`src/rtl/instruction_fetch_unit_pkg.sv`:
```
// Shared definitions for the instruction fetch unit: widths, reset defaults,
// FSM state encoding and the next-PC selection helper.
package instruction_fetch_unit_pkg;

    localparam int INSTRUCTION_WIDTH = 16;
    localparam int ADDRESS_WIDTH = 16;
    localparam logic [ADDRESS_WIDTH-1:0] RESET_VECTOR_DEFAULT = 16'h0000;
    localparam int unsigned FETCH_TIMEOUT_DEFAULT = 32'd255;

    typedef enum logic [2:0] {
        ST_FETCH    = 3'd0,
        ST_WAIT_MEM = 3'd1,
        ST_EXECUTE  = 3'd2,
        ST_HALTED   = 3'd3,
        ST_FAULT    = 3'd4
    } fetch_state_e;

    // Next sequential or jump address; sequential arithmetic wraps modulo 2^16.
    function automatic logic [ADDRESS_WIDTH-1:0] next_pc(
        input logic [ADDRESS_WIDTH-1:0] pc,
        input logic                     increment,
        input logic [ADDRESS_WIDTH-1:0] jump_target
    );
        logic [ADDRESS_WIDTH-1:0] result;
        if (increment) begin
            result = pc + 16'd1;
        end else begin
            result = jump_target;
        end
        return result;
    endfunction

endpackage

```
`src/rtl/instruction_fetch_unit_program_counter_register.sv`:
```
// Program counter storage: async reset to the reset vector, and on a load
// either steps to the next sequential word or takes the jump target.
module program_counter_register
    import instruction_fetch_unit_pkg::*;
#(
    parameter logic [ADDRESS_WIDTH-1:0] RESET_VECTOR = RESET_VECTOR_DEFAULT
) (
    input  logic                     clock,
    input  logic                     reset_n,
    input  logic                     load_enable,
    input  logic                     increment,
    input  logic [ADDRESS_WIDTH-1:0] jump_target,
    output logic [ADDRESS_WIDTH-1:0] program_counter
);

    logic [ADDRESS_WIDTH-1:0] pc_r;

    // Hold the PC; update only when the fetch FSM retires an instruction.
    always_ff @(posedge clock or negedge reset_n) begin
        if (!reset_n) begin
            pc_r <= RESET_VECTOR;
        end else if (load_enable) begin
            pc_r <= next_pc(pc_r, increment, jump_target);
        end else begin
            pc_r <= pc_r;
        end
    end

    assign program_counter = pc_r;

endmodule

```
`src/rtl/instruction_fetch_unit.sv`:
```
// Instruction fetch unit: owns the PC, fetches one instruction word per
// req/ack transaction, presents it to the decoder until the datapath signals
// completion, then advances the PC. A fetch that is never acknowledged within
// FETCH_TIMEOUT cycles latches a sticky fault that only reset clears.
module instruction_fetch_unit
    import instruction_fetch_unit_pkg::*;
#(
    parameter logic [ADDRESS_WIDTH-1:0] RESET_VECTOR  = RESET_VECTOR_DEFAULT,
    parameter int unsigned              FETCH_TIMEOUT = FETCH_TIMEOUT_DEFAULT
) (
    input  logic                         clock,
    input  logic                         reset_n,
    output logic                         mem_req,
    output logic [ADDRESS_WIDTH-1:0]     mem_addr,
    input  logic                         mem_ack,
    input  logic [INSTRUCTION_WIDTH-1:0] mem_rdata,
    output logic [INSTRUCTION_WIDTH-1:0] instruction,
    output logic                         instruction_valid,
    input  logic                         execute_done,
    input  logic                         program_counter_increment,
    input  logic [ADDRESS_WIDTH-1:0]     jump_target,
    input  logic                         halt,
    output logic [ADDRESS_WIDTH-1:0]     program_counter,
    output logic                         fault
);

    // Compare in 17 bits so a timeout of 65535 cannot overflow the counter.
    localparam logic [16:0] TIMEOUT_LIMIT = 17'(FETCH_TIMEOUT);

    fetch_state_e                   state_r;
    logic                           mem_req_r;
    logic [INSTRUCTION_WIDTH-1:0]   instruction_r;
    logic                           instruction_valid_r;
    logic                           fault_r;
    logic [15:0]                    timeout_count_r;
    logic [16:0]                    timeout_count_next_s;
    logic                           timeout_hit_s;
    logic                           pc_load_s;
    logic [ADDRESS_WIDTH-1:0]       pc_s;

    assign timeout_count_next_s = {1'b0, timeout_count_r} + 17'd1;
    assign timeout_hit_s        = (timeout_count_next_s >= TIMEOUT_LIMIT);

    // The PC only moves when the current instruction retires.
    assign pc_load_s = (state_r == ST_EXECUTE) && execute_done;

    program_counter_register #(
        .RESET_VECTOR (RESET_VECTOR)
    ) u_program_counter_register (
        .clock           (clock),
        .reset_n         (reset_n),
        .load_enable     (pc_load_s),
        .increment       (program_counter_increment),
        .jump_target     (jump_target),
        .program_counter (pc_s)
    );

    // Fetch sequencing, timeout supervision and all registered handshake outputs.
    always_ff @(posedge clock or negedge reset_n) begin
        if (!reset_n) begin
            state_r             <= ST_FETCH;
            mem_req_r           <= 1'b0;
            instruction_r       <= 16'h0000;
            instruction_valid_r <= 1'b0;
            fault_r             <= 1'b0;
            timeout_count_r     <= 16'd0;
        end else begin
            case (state_r)
                ST_FETCH: begin
                    if (halt) begin
                        mem_req_r <= 1'b0;
                        state_r   <= ST_HALTED;
                    end else begin
                        mem_req_r       <= 1'b1;
                        timeout_count_r <= 16'd0;
                        state_r         <= ST_WAIT_MEM;
                    end
                end
                ST_WAIT_MEM: begin
                    // An ack in the final timeout cycle still wins over the fault.
                    if (mem_ack) begin
                        instruction_r       <= mem_rdata;
                        instruction_valid_r <= 1'b1;
                        mem_req_r           <= 1'b0;
                        state_r             <= ST_EXECUTE;
                    end else if (timeout_hit_s) begin
                        timeout_count_r <= timeout_count_next_s[15:0];
                        mem_req_r       <= 1'b0;
                        fault_r         <= 1'b1;
                        state_r         <= ST_FAULT;
                    end else begin
                        timeout_count_r <= timeout_count_next_s[15:0];
                    end
                end
                ST_EXECUTE: begin
                    if (execute_done) begin
                        instruction_valid_r <= 1'b0;
                        if (halt) begin
                            state_r <= ST_HALTED;
                        end else begin
                            state_r <= ST_FETCH;
                        end
                    end else begin
                        state_r <= ST_EXECUTE;
                    end
                end
                ST_HALTED: begin
                    mem_req_r           <= 1'b0;
                    instruction_valid_r <= 1'b0;
                    if (halt) begin
                        state_r <= ST_HALTED;
                    end else begin
                        state_r <= ST_FETCH;
                    end
                end
                ST_FAULT: begin
                    mem_req_r           <= 1'b0;
                    instruction_valid_r <= 1'b0;
                    fault_r             <= 1'b1;
                end
                default: begin
                    // Unreachable encodings are treated as a fault: stop fetching.
                    mem_req_r           <= 1'b0;
                    instruction_valid_r <= 1'b0;
                    fault_r             <= 1'b1;
                    state_r             <= ST_FAULT;
                end
            endcase
        end
    end

    assign mem_req           = mem_req_r;
    assign mem_addr          = pc_s;
    assign instruction       = instruction_r;
    assign instruction_valid = instruction_valid_r;
    assign program_counter   = pc_s;
    assign fault             = fault_r;

endmodule

```
`config.mk`:
```
export PLATFORM = ihp-sg13g2
export DESIGN_NAME = instruction_fetch_unit
export DESIGN_NICKNAME = d
export VERILOG_FILES = /design/src/rtl/instruction_fetch_unit_pkg.sv /design/src/rtl/instruction_fetch_unit_program_counter_register.sv /design/src/rtl/instruction_fetch_unit.sv
export SDC_FILE = /design/constraint.sdc
export NUM_CORES = 1
export LEC_CHECK = 0
export ABC_AREA = 1
export BUFFER_PORTS_ARGS = -buffer_cell sg13g2_buf_4
export CORE_UTILIZATION = 50
export DETAILED_ROUTE_END_ITERATION = 7
export HOLD_SLACK_MARGIN = 0.12
export PLACE_DENSITY = 0.78
export SLEW_MARGIN = 20
export SYNTH_ARGS = -nofsm -noshare
export SYNTH_HDL_FRONTEND = slang
export SYNTH_SLANG_ARGS = --single-unit
```
`constraint.sdc`:
```
create_clock -name clock -period 1.7 [get_ports clock]
set_clock_uncertainty 0.1 [all_clocks]
set_input_delay 0.34 -clock clock [delete_from_list [all_inputs] [get_ports clock]]
set_output_delay 0.34 -clock clock [all_outputs]
set_load 0.05 [all_outputs]
```
==> results.md, run 1 <==
* Placement-stage worst setup slack at 85.6 ps
* Max_slew headroom at 0.908
* Synthesized area per cell at 15.9 sq um
* Sequential area share after synthesis at 0.529
* Congestion Overflow GR at 0
* Worst r2r path cells at 12
* Largest net degree at the start of global routing at 9
* Synth top area cells: dfrbpq_1, nand2_1, o21ai_1
* DRC at 0
* Tap cells at 0
* Vias per cell at 5.72
* Final Util at 0.667
* Total Routing Usage GR at 0.0771
* Detail Route Antenna Nets at 0
* Number of synthesized register bits at 54
* RSZ-0062 raised after global routing: true
* Area Overhead vs Synth at 30.3%
* Vias in the first global route at 2472
* Antenna diodes at 0
* Slowest cell on crit path: dfrbpq_2
* Sw frac at 0.365
* Synth unique cells at 24
* Worst Path Buf+Inv at 1
* Post-synth top cells: dfrbpq_1, nand2_1, o21ai_1
* Routed length per instance at 23.9 um
* Wire length of the first global-routing pass at 15700 um
* Synth area leader: dfrbpq_1
* Count leader, synth: dfrbpq_1
* Max-fanout violation count at 0
* Max stage delay on crit path at 210 ps
* Seq pwr share at 0.481
* Mapped Cells at 315
* Mapped Area at 5000 sq um
* Clk slew on worst S/H paths at 50 ps
* Metal3 Usage GRT at 0.116
* Metal4 GRT Util at 0
* Clock latency on the worst-skew pair at 230 ps
* Internal at 3.43 mW
* Global placement routability congestion at 0.546
* Metal2 WL at 5580 um
* HP Class: in2reg
* Initial drt markers at 116
* CORE AREA at 9770 sq um
* Hold WS at 178 ps
* Logic pwr share at 0.425
* CP most frequent cell: nand2_1
* Top cell type's share of synthesized area at 0.529
* Via Count at 2429
* Ys flop type: dfrbpq_1
* Grt peak-use layer: Metal2
* Final #Nets at 458
* Net Sw Power at 1.97 mW
* CTS buffer count at 9
* Yosys Warn Count at 1
* Overall Power at 5.40 mW
* Worst Max-Slew Pin Slew at 230 ps
* Maximum VDD drop at 9.66 mV
* Hold_buf cts at 0
* Chip width at 135 um
* CP required at 1720 ps
* Antenna violations before repair at 0
* Final worst-path setup slack at 89.7 ps
* Clock root cell: buf_4
* CP max FO at 3
* Fmax at 621 MHz
* Min Clock Period, post-route at 1610 ps
* Clock sink count at 54
* Die height at 135 um
* Element type at the critical path end: flip-flop
* Max-cap violations at 0
* DIE AREA at 18200 sq um
* Synth Net Count at 353
* Crit Path Category: reg2reg
* Final max-slew violation count at 0
* Htree depth at 3
* Status: completed
* Final WL at 10200 um
* Detailed Routing Iterations Pass 1 at 4
* Power density cells at 829 nW/um^2
* Share of layout cells above drive strength 1 at 0.282
* CP startpoint kind: flip-flop
* DR WL Metal4 at 211 um
* Clk pwr share at 0.095
* Period utilization at 0.947
* Crit-path leading delay family: simple AND/OR/NAND/NOR gates
* I/O Buffers at 88
* Worst path depth at 12
* CTS max path bufs at 2
* # rows at 26
* Worst path cell trace: nand2_2 > nor2_2 > nand4_1 > nor3_2 > buf_2 > nand3_1 > xnor2_1 > nor2_2 > nand4_1 > nand2_1 > nand2_1 > nand2_1
* Metal2 Use GR at 0.202
* Ports at 89
* CTS tree: done
* WL Metal3 at 4360 um
* Initial Util at 0.512
* Static Leakage at 251 nW
* Worst Path Arrival at 1630 ps
* DP HPWL at 8110 um
* Final Hold Viols at 0
* Setup violators final at 0
* Hold Path Depth at 3
[worst reg2reg max path: stages (launching register included)]
cell and delay, ps:
dfrbpq_2 210, nand2_2 80, nor2_2 70, nand4_1 170, nor3_2 150, buf_2 120, nand3_1 110, xnor2_1 150
nor2_2 70, nand4_1 130, nand2_1 60, nand2_1 50, nand2_1 30
[repair_timing]
action / CTS / global route
setup endpoints to repair: 0 / 6
setup buffers: 0 / 5
resized for setup: 0 / 7
[routing by layer]
| layer | vias up | part of all wire |
|---|---|---|
| Metal5 | - | 0.0011 |
| Metal4 | 2 | 0.021 |
| Metal3 | 50 | 0.43 |
| Metal2 | 1093 | 0.55 |
| Metal1 | 1284 | - |
[cells in the final DEF (no fill, tap or decap)]
master    count
a21o_1        3
a21oi_1      18
a22oi_1       5
and2_1        2
buf_1        29
buf_2         5
buf_4        97
dfrbpq_1     48
dfrbpq_2      6
inv_1        36
inv_2         2
mux2_1       17
nand2_1      48
nand2_2       4
nand2b_1      7
nand3_1      13
nand3b_1      2
nand4_1       7
nor2_1       18
nor2_2        2
nor2b_1       3
nor3_1        4
nor3_2        4
nor4_1        1
o21ai_1      37
xnor2_1       6
xor2_1        1
[final timing paths]
kind,slack [ps],end,startpoint
hold reg to reg,190,fault,fault
setup reg to reg,90,mem_req,timeout_count_r[2]
min in group asynchronous,220,u_program_counter_register.program_counter[7],reset_n
hold / removal,180,u_program_counter_register.program_counter[1],jump_target[1]
setup / recovery,90,mem_req,timeout_count_r[2]
max in group asynchronous,840,timeout_count_r[11],reset_n
[kinds of logic (layout without fill, tap and decap cells)]
family / after synthesis / count (layout) / synth area share
compound gates: 63 / 63 / 0.118
simple gates: 115 / 115 / 0.193
buf+inv: 59 / 169 / 0.0776
xor+xnor: 7 / 7 / 0.0203
mux: 17 / 17 / 0.0617
flops: 54 / 54 / 0.529
[power by group through the flow]
stage / combinational, mW / clock [mW] / sequential (mW)
after floorplan: 0.873 / 0 / 3.16
after global placement: 2.26 / 0 / 2.60
after detailed placement: 2.29 / 0 / 2.61
after CTS: 2.30 / 0.524 / 2.59
after global routing: 2.42 / 0.572 / 2.64
final: 2.29 / 0.511 / 2.60
[final cells by class]
cell class / instances / area, sq um
Inverter: 36 / 200
Fill cell: 470 / 3250
Clock inverter: 2 / 10.9
Sequential cell: 54 / 2660
Clock buffer: 14 / 167
Multi-Input combinational cell: 202 / 1990
Timing Repair Buffer: 117 / 1500
[through the flow]
step	area [sq um]	std cells	TNS, ps
global route	6520	425	-39.4
detailed placement	6280	404	0
global placement	6280	404	0
finish	6520	425	0
floorplan	5010	315	0
CTS	6460	420	0
[sequential cells by signal (all words and copies together), names as in the netlist]
register and count:
instruction_valid 1, instruction 16, fault 1, mem_req 1
state_r 3, timeout_count_r 16, u_program_counter_register.program_counter 16
No activity file was read; power rests on OpenSTA's default activity.
==> inputs of run 2 (changes only) <==
--- a/config.mk
+++ b/config.mk
@@ -9,6 +9,7 @@
 export BUFFER_PORTS_ARGS = -buffer_cell sg13g2_buf_4
 export CORE_UTILIZATION = 50
 export DETAILED_ROUTE_END_ITERATION = 7
+export GPL_TIMING_DRIVEN = 0
 export HOLD_SLACK_MARGIN = 0.12
 export PLACE_DENSITY = 0.78
 export SLEW_MARGIN = 20
==> run 2 against run 1 <==
Compared with the run above:
- the flow now finishes with violations (setup timing)
- global-route usage rose by 0.67 points
- clock-buffer cell count unchanged
- flip-flop and latch count unchanged
- cell area rose by 6.0%
- worst setup slack worse by 170 ps
- largest cell class unchanged
- largest power group unchanged
- highest routed layer is now Metal4
==> results.md, run 2 (synthesized netlist as in run 1, its figures left out) <==
* Htree depth at 3
* CTS tree: done
* Detail Route Antenna Nets at 0
* Period utilization at 1.05
* Final max-slew violation count at 0
* Clock root cell: buf_4
* Tap cells at 0
* Static Leakage at 230 nW
* Antenna diodes at 0
* DP HPWL at 8460 um
* Ports at 89
* CP required at 1720 ps
* I/O Buffers at 88
* Worst Setup SP: u_program_counter_register.program_counter[0]
* Worst Path Arrival at 1800 ps
* Share of layout cells above drive strength 1 at 0.279
* Initial Util at 0.512
* Area post-placement at 6400 sq um
* Final #Nets at 503
* DRC at 0
* Setup violators final at 1
* Commonest non-fill, non-tap cell in the layout: buf_4
* Max-cap violations at 0
* Clock sink count at 54
* CP max FO at 3
* Status: complete, but fails checks
* Final Hold Viols at 0
* CP startpoint kind: flip-flop
* Vias in the first global route at 2531
* Hold_sp: jump_target[0]
* Power density cells at 812 nW/um^2
* Element type at the critical path end: flip-flop
* Total Routing Usage GR at 0.0838
* Final instance area at 6910 sq um
* Routed length per instance at 23.9 um
* CORE AREA at 9770 sq um
* Area Overhead vs Synth at 38.0%
* Via Count at 2612
* RSZ-0062 raised after global routing: true
* Max-fanout violation count at 0
* Fmax at 561 MHz
* Chip width at 135 um
* HP Class: in2reg
* Max_slew headroom at 0.884
* Die height at 135 um
* Clock latency on the worst-skew pair at 230 ps
* Initial drt markers at 139
* Failing checks: setup timing
* CTS max path bufs at 2
* Largest net degree at the start of global routing at 9
* Crit Path Category: reg2reg
* Wire length of the first global-routing pass at 16800 um
* Congestion Overflow GR at 0
* Worst r2r src: u_program_counter_register.program_counter[0]
* Worst Max-Slew Pin Slew at 292 ps
* CTS buffer count at 9
* Min Clock Period, post-route at 1780 ps
* Hold WS at 175 ps
* Detailed Routing Iterations Pass 1 at 4
* Vias per cell at 5.56
* Global placement routability congestion at 0.539
* Antenna violations before repair at 0
* DIE AREA at 18200 sq um
* # rows at 26
* Clk slew on worst S/H paths at 50 ps
* Most frequent cells in the layout: buf_4, buf_1, dfrbpq_1
* Final WL at 11300 um
* Maximum VDD drop at 12.1 mV
* Final worst-path setup slack at -81.4 ps
==> run 2: changes by cell type in the layout (fill, tap and decap cells not counted), sizes merged <==
cell  change
buf      +45
==> run 2: report_power, final <==
group          internal [mW]  switching, mW
clock                  0.232          0.278
combinational          0.988           1.53
sequential              2.34          0.231
total                   3.56           2.04
==> run 2: through the flow <==
| stage | TNS [ps] | util | worst slack, ps | power [mW] | std cells |
|---|---|---|---|---|---|
| after floorplan | 0 | - | 43.6 | 4.03 | 315 |
| after global placement | -283 | 0.644 | -94.7 | 4.91 | 403 |
| after detailed placement | -1140 | 0.656 | -253 | 4.98 | 419 |
| after CTS | 0 | 0.682 | 13.3 | 5.50 | 443 |
| after global routing | -611 | 0.707 | -180 | 5.86 | 470 |
| final | -81.4 | 0.707 | -81.4 | 5.61 | 470 |
==> run 2: timing repair <==
action                                  CTS  global route
pin swaps                                 6            15
setup buffers                             8            27
hold buffers                              0             0
resized for setup                         4            14
endpoints found under the setup margin   10            24
==> run 2: worst paths after layout <==
| kind | to | slack, ps | cells past startpoint |
|---|---|---|---|
| max | u_program_counter_register.program_counter[2] | -80 | 17 |
| min | u_program_counter_register.program_counter[0] | 170 | 3 |
| max reg2reg | u_program_counter_register.program_counter[2] | -80 | 17 |
| min reg2reg | fault | 190 | 1 |
| max in group asynchronous | timeout_count_r[6] | 580 | 4 |
| min in group asynchronous | u_program_counter_register.program_counter[9] | 360 | 2 |
==> run 2: cell type report <==
cell class | count | area, sq um
Fill cell | 470 | 2860
Sequential cell | 54 | 2660
Multi-Input combinational cell | 202 | 2010
Timing Repair Buffer | 139 | 1670
Inverter | 36 | 200
Buffer | 23 | 189
Clock buffer | 14 | 167
Clock inverter | 2 | 10.9
==> run 2: critical path, cell delays in order (launching register included) <==
cell      delay (ps)
dfrbpq_2         200
nand2_2           80
buf_1             80
buf_1             80
buf_1             80
buf_1             70
buf_1             70
buf_1             70
buf_1             60
buf_1             70
buf_1             80
buf_1             70
buf_1             60
buf_1             60
buf_1             60
buf_1             70
a21oi_1          120
mux2_1           190
==> run 2: metal layers <==
metal	vias to the layer above	wire (um)	GRT usage
Metal5	-	0	0
Metal4	0	480	0.000778
Metal2	1163	6120	0.225
Metal1	1378	-	-
Metal3	71	4650	0.122
==> inputs of run 3 (changes only) <==
--- a/config.mk
+++ b/config.mk
@@ -7,7 +7,7 @@
 export LEC_CHECK = 0
 export ABC_AREA = 1
 export BUFFER_PORTS_ARGS = -buffer_cell sg13g2_buf_4
-export CORE_UTILIZATION = 50
+export CORE_UTILIZATION = 47
 export DETAILED_ROUTE_END_ITERATION = 7
 export GPL_TIMING_DRIVEN = 0
 export HOLD_SLACK_MARGIN = 0.12
==> constraint.sdc (replaced) <==
create_clock -name clock -period 1.5 [get_ports clock]
set_clock_uncertainty 0.1 [all_clocks]
set_input_delay 0.3 -clock clock [delete_from_list [all_inputs] [get_ports clock]]
set_output_delay 0.3 -clock clock [all_outputs]
set_load 0.05 [all_outputs]
==> run 3 against run 2 <==
Compared with the run above:
- hold slack got worse by 19 ps
- sequential power rose by 14%
- worst setup slack got worse by 43 ps
- sequential share of layout area fell by 0.98 points
- cell area rose by 2.7%
- the flow still finishes with violations (setup timing)
- non-clock buffer count rose by 13
- register-to-register slack got worse by 40 ps
- power rose by 13%
- flip-flop and latch count did not move
==> results.md, run 3 (synthesized netlist as in run 1, its figures left out) <==
* CTS buffer count at 9
* Congestion Overflow GR at 0
* Net Sw Power at 2.32 mW
* Fin cells at 482
* Routed length per instance at 24.1 um
* Vias per cell at 5.57
* I/O Buffers at 88
* Static Leakage at 237 nW
* Commonest non-fill, non-tap cell in the layout: buf_4
* Seq pwr share at 0.461
* CP max FO at 3
* Detail Route Antenna Nets at 0
* DIE AREA at 19100 sq um
* # rows at 26
* Clock sink count at 54
* Die height at 138 um
* Total Routing Usage GR at 0.0826
* Wire length of the first global-routing pass at 18000 um
* Global placement routability congestion at 0.536
* Logic pwr share at 0.451
* Failing checks: setup timing
* Chip width at 138 um
* Htree depth at 3
* Area Overhead vs Synth at 41.7%
* Final WL at 11600 um
* Clk pwr share at 0.088
* Final max-slew violation count at 0
* Initial drt markers at 228
* Final #Nets at 516
* Maximum VDD drop at 6.20 mV
* Worst Path Arrival at 1640 ps
* Sw frac at 0.366
* Clock latency on the worst-skew pair at 230 ps
* Share of layout cells above drive strength 1 at 0.317
* Max-cap violations at 0
* Antenna diodes at 0
* Max-fanout violation count at 0
* Clock root cell: buf_4
* Via Count at 2687
* CORE AREA at 10100 sq um
* Sum Neg Setup Slack at -760 ps
* Detailed Routing Iterations Pass 1 at 4
* DRC at 0
* Vias in the first global route at 2740
* Final instance area at 7090 sq um
* Largest net degree at the start of global routing at 9
* Crit Path Category: reg2reg
* DP HPWL at 8360 um
* Status: complete, but fails checks
* Period utilization at 1.08
* Most frequent cells in the layout: buf_4, buf_1, dfrbpq_1
* Placement-stage worst setup slack at -376 ps
* Fmax at 616 MHz
* Tap cells at 0
* Clk slew on worst S/H paths at 50 ps
* Placed insts at 419
* Power density cells at 896 nW/um^2
* Area post-placement at 6400 sq um
* CTS max path bufs at 2
* Element type at the critical path end: flip-flop
* Max_slew headroom at 0.867
* Final worst-path setup slack at -124 ps
* Antenna violations before repair at 0
* Setup violators final at 10
* Worst Max-Slew Pin Slew at 334 ps
* CP required at 1520 ps
* Min Clock Period, post-route at 1620 ps
* Ports at 89
* Internal at 4.03 mW
* RSZ-0062 raised after global routing: true
* CTS tree: done
* HP Class: in2reg
* Final Hold Viols at 0
* CP startpoint kind: flip-flop
* Initial Util at 0.496
==> run 3: timing repair <==
action,CTS,global route
endpoints found under the setup margin,30,38
gates resized for setup,18,25
hold buffers,0,2
pin swaps,18,24
setup buffers,44,13
cloned,0,0
hold endpoints to repair,0,2
==> run 3: layout make-up <==
class                   instances  area [sq um]
multi-input cells             202          2070
clock inverters                 2          10.9
plain buffers                  23           189
fillers                       498          3000
flip-flops and latches         54          2660
repair buffers                152          1790
inverters                      36           207
clock buffers                  13           160
==> run 3: path summary, 6_finish.rpt <==
| path | from | endpoint | slack [ps] | cells after the start |
|---|---|---|---|---|
| worst max-delay path | timeout_count_r[1] | mem_req | -120 | 12 |
| worst min-delay path | jump_target[7] | u_program_counter_register.program_counter[7] | 160 | 3 |
| worst max register to register | timeout_count_r[1] | mem_req | -120 | 12 |
| worst min register to register | fault | fault | 190 | 1 |
| max in group asynchronous | reset_n | instruction[14] | 240 | 5 |
| min in group asynchronous | reset_n | u_program_counter_register.program_counter[8] | 460 | 3 |
==> run 3: power by group through the flow <==
stage	combinational [mW]	clock, mW	sequential, mW
after detailed placement	2.70	0	2.95
final	2.86	0.560	2.93
after floorplan	0.990	0	3.58
after CTS	2.83	0.573	2.92
after global placement	2.65	0	2.94
after global routing	3.04	0.626	2.98
==> run 3: layer usage <==
layer | share of wire | global-route usage | vias up | routed length (um)
Metal5 | 0 | 0 | - | 0
Metal4 | 0.044 | 0 | 0 | 515
Metal3 | 0.41 | 0.118 | 84 | 4760
Metal2 | 0.55 | 0.226 | 1193 | 6330
Metal1 | - | - | 1410 | -
==> run 3: worst max-delay path, cell delays in order, from the launching register on <==
cell and delay, ps:
dfrbpq_2 200, nand2_2 60, nor2_2 80, nand4_1 140
nor3_2 140, buf_2 120, nand4_1 100, buf_2 110
xnor2_1 110, nand4_1 180, nand2_1 80, nand2_1 50
nand2_1 40
==> run 3: metrics by stage <==
stage,utilization,total power [mW],hold slack (ps)
after floorplan,-,4.57,168
after global placement,0.623,5.59,177
after detailed placement,0.634,5.65,179
after CTS,0.687,6.33,128
after global routing,0.702,6.64,130
final,0.702,6.35,156
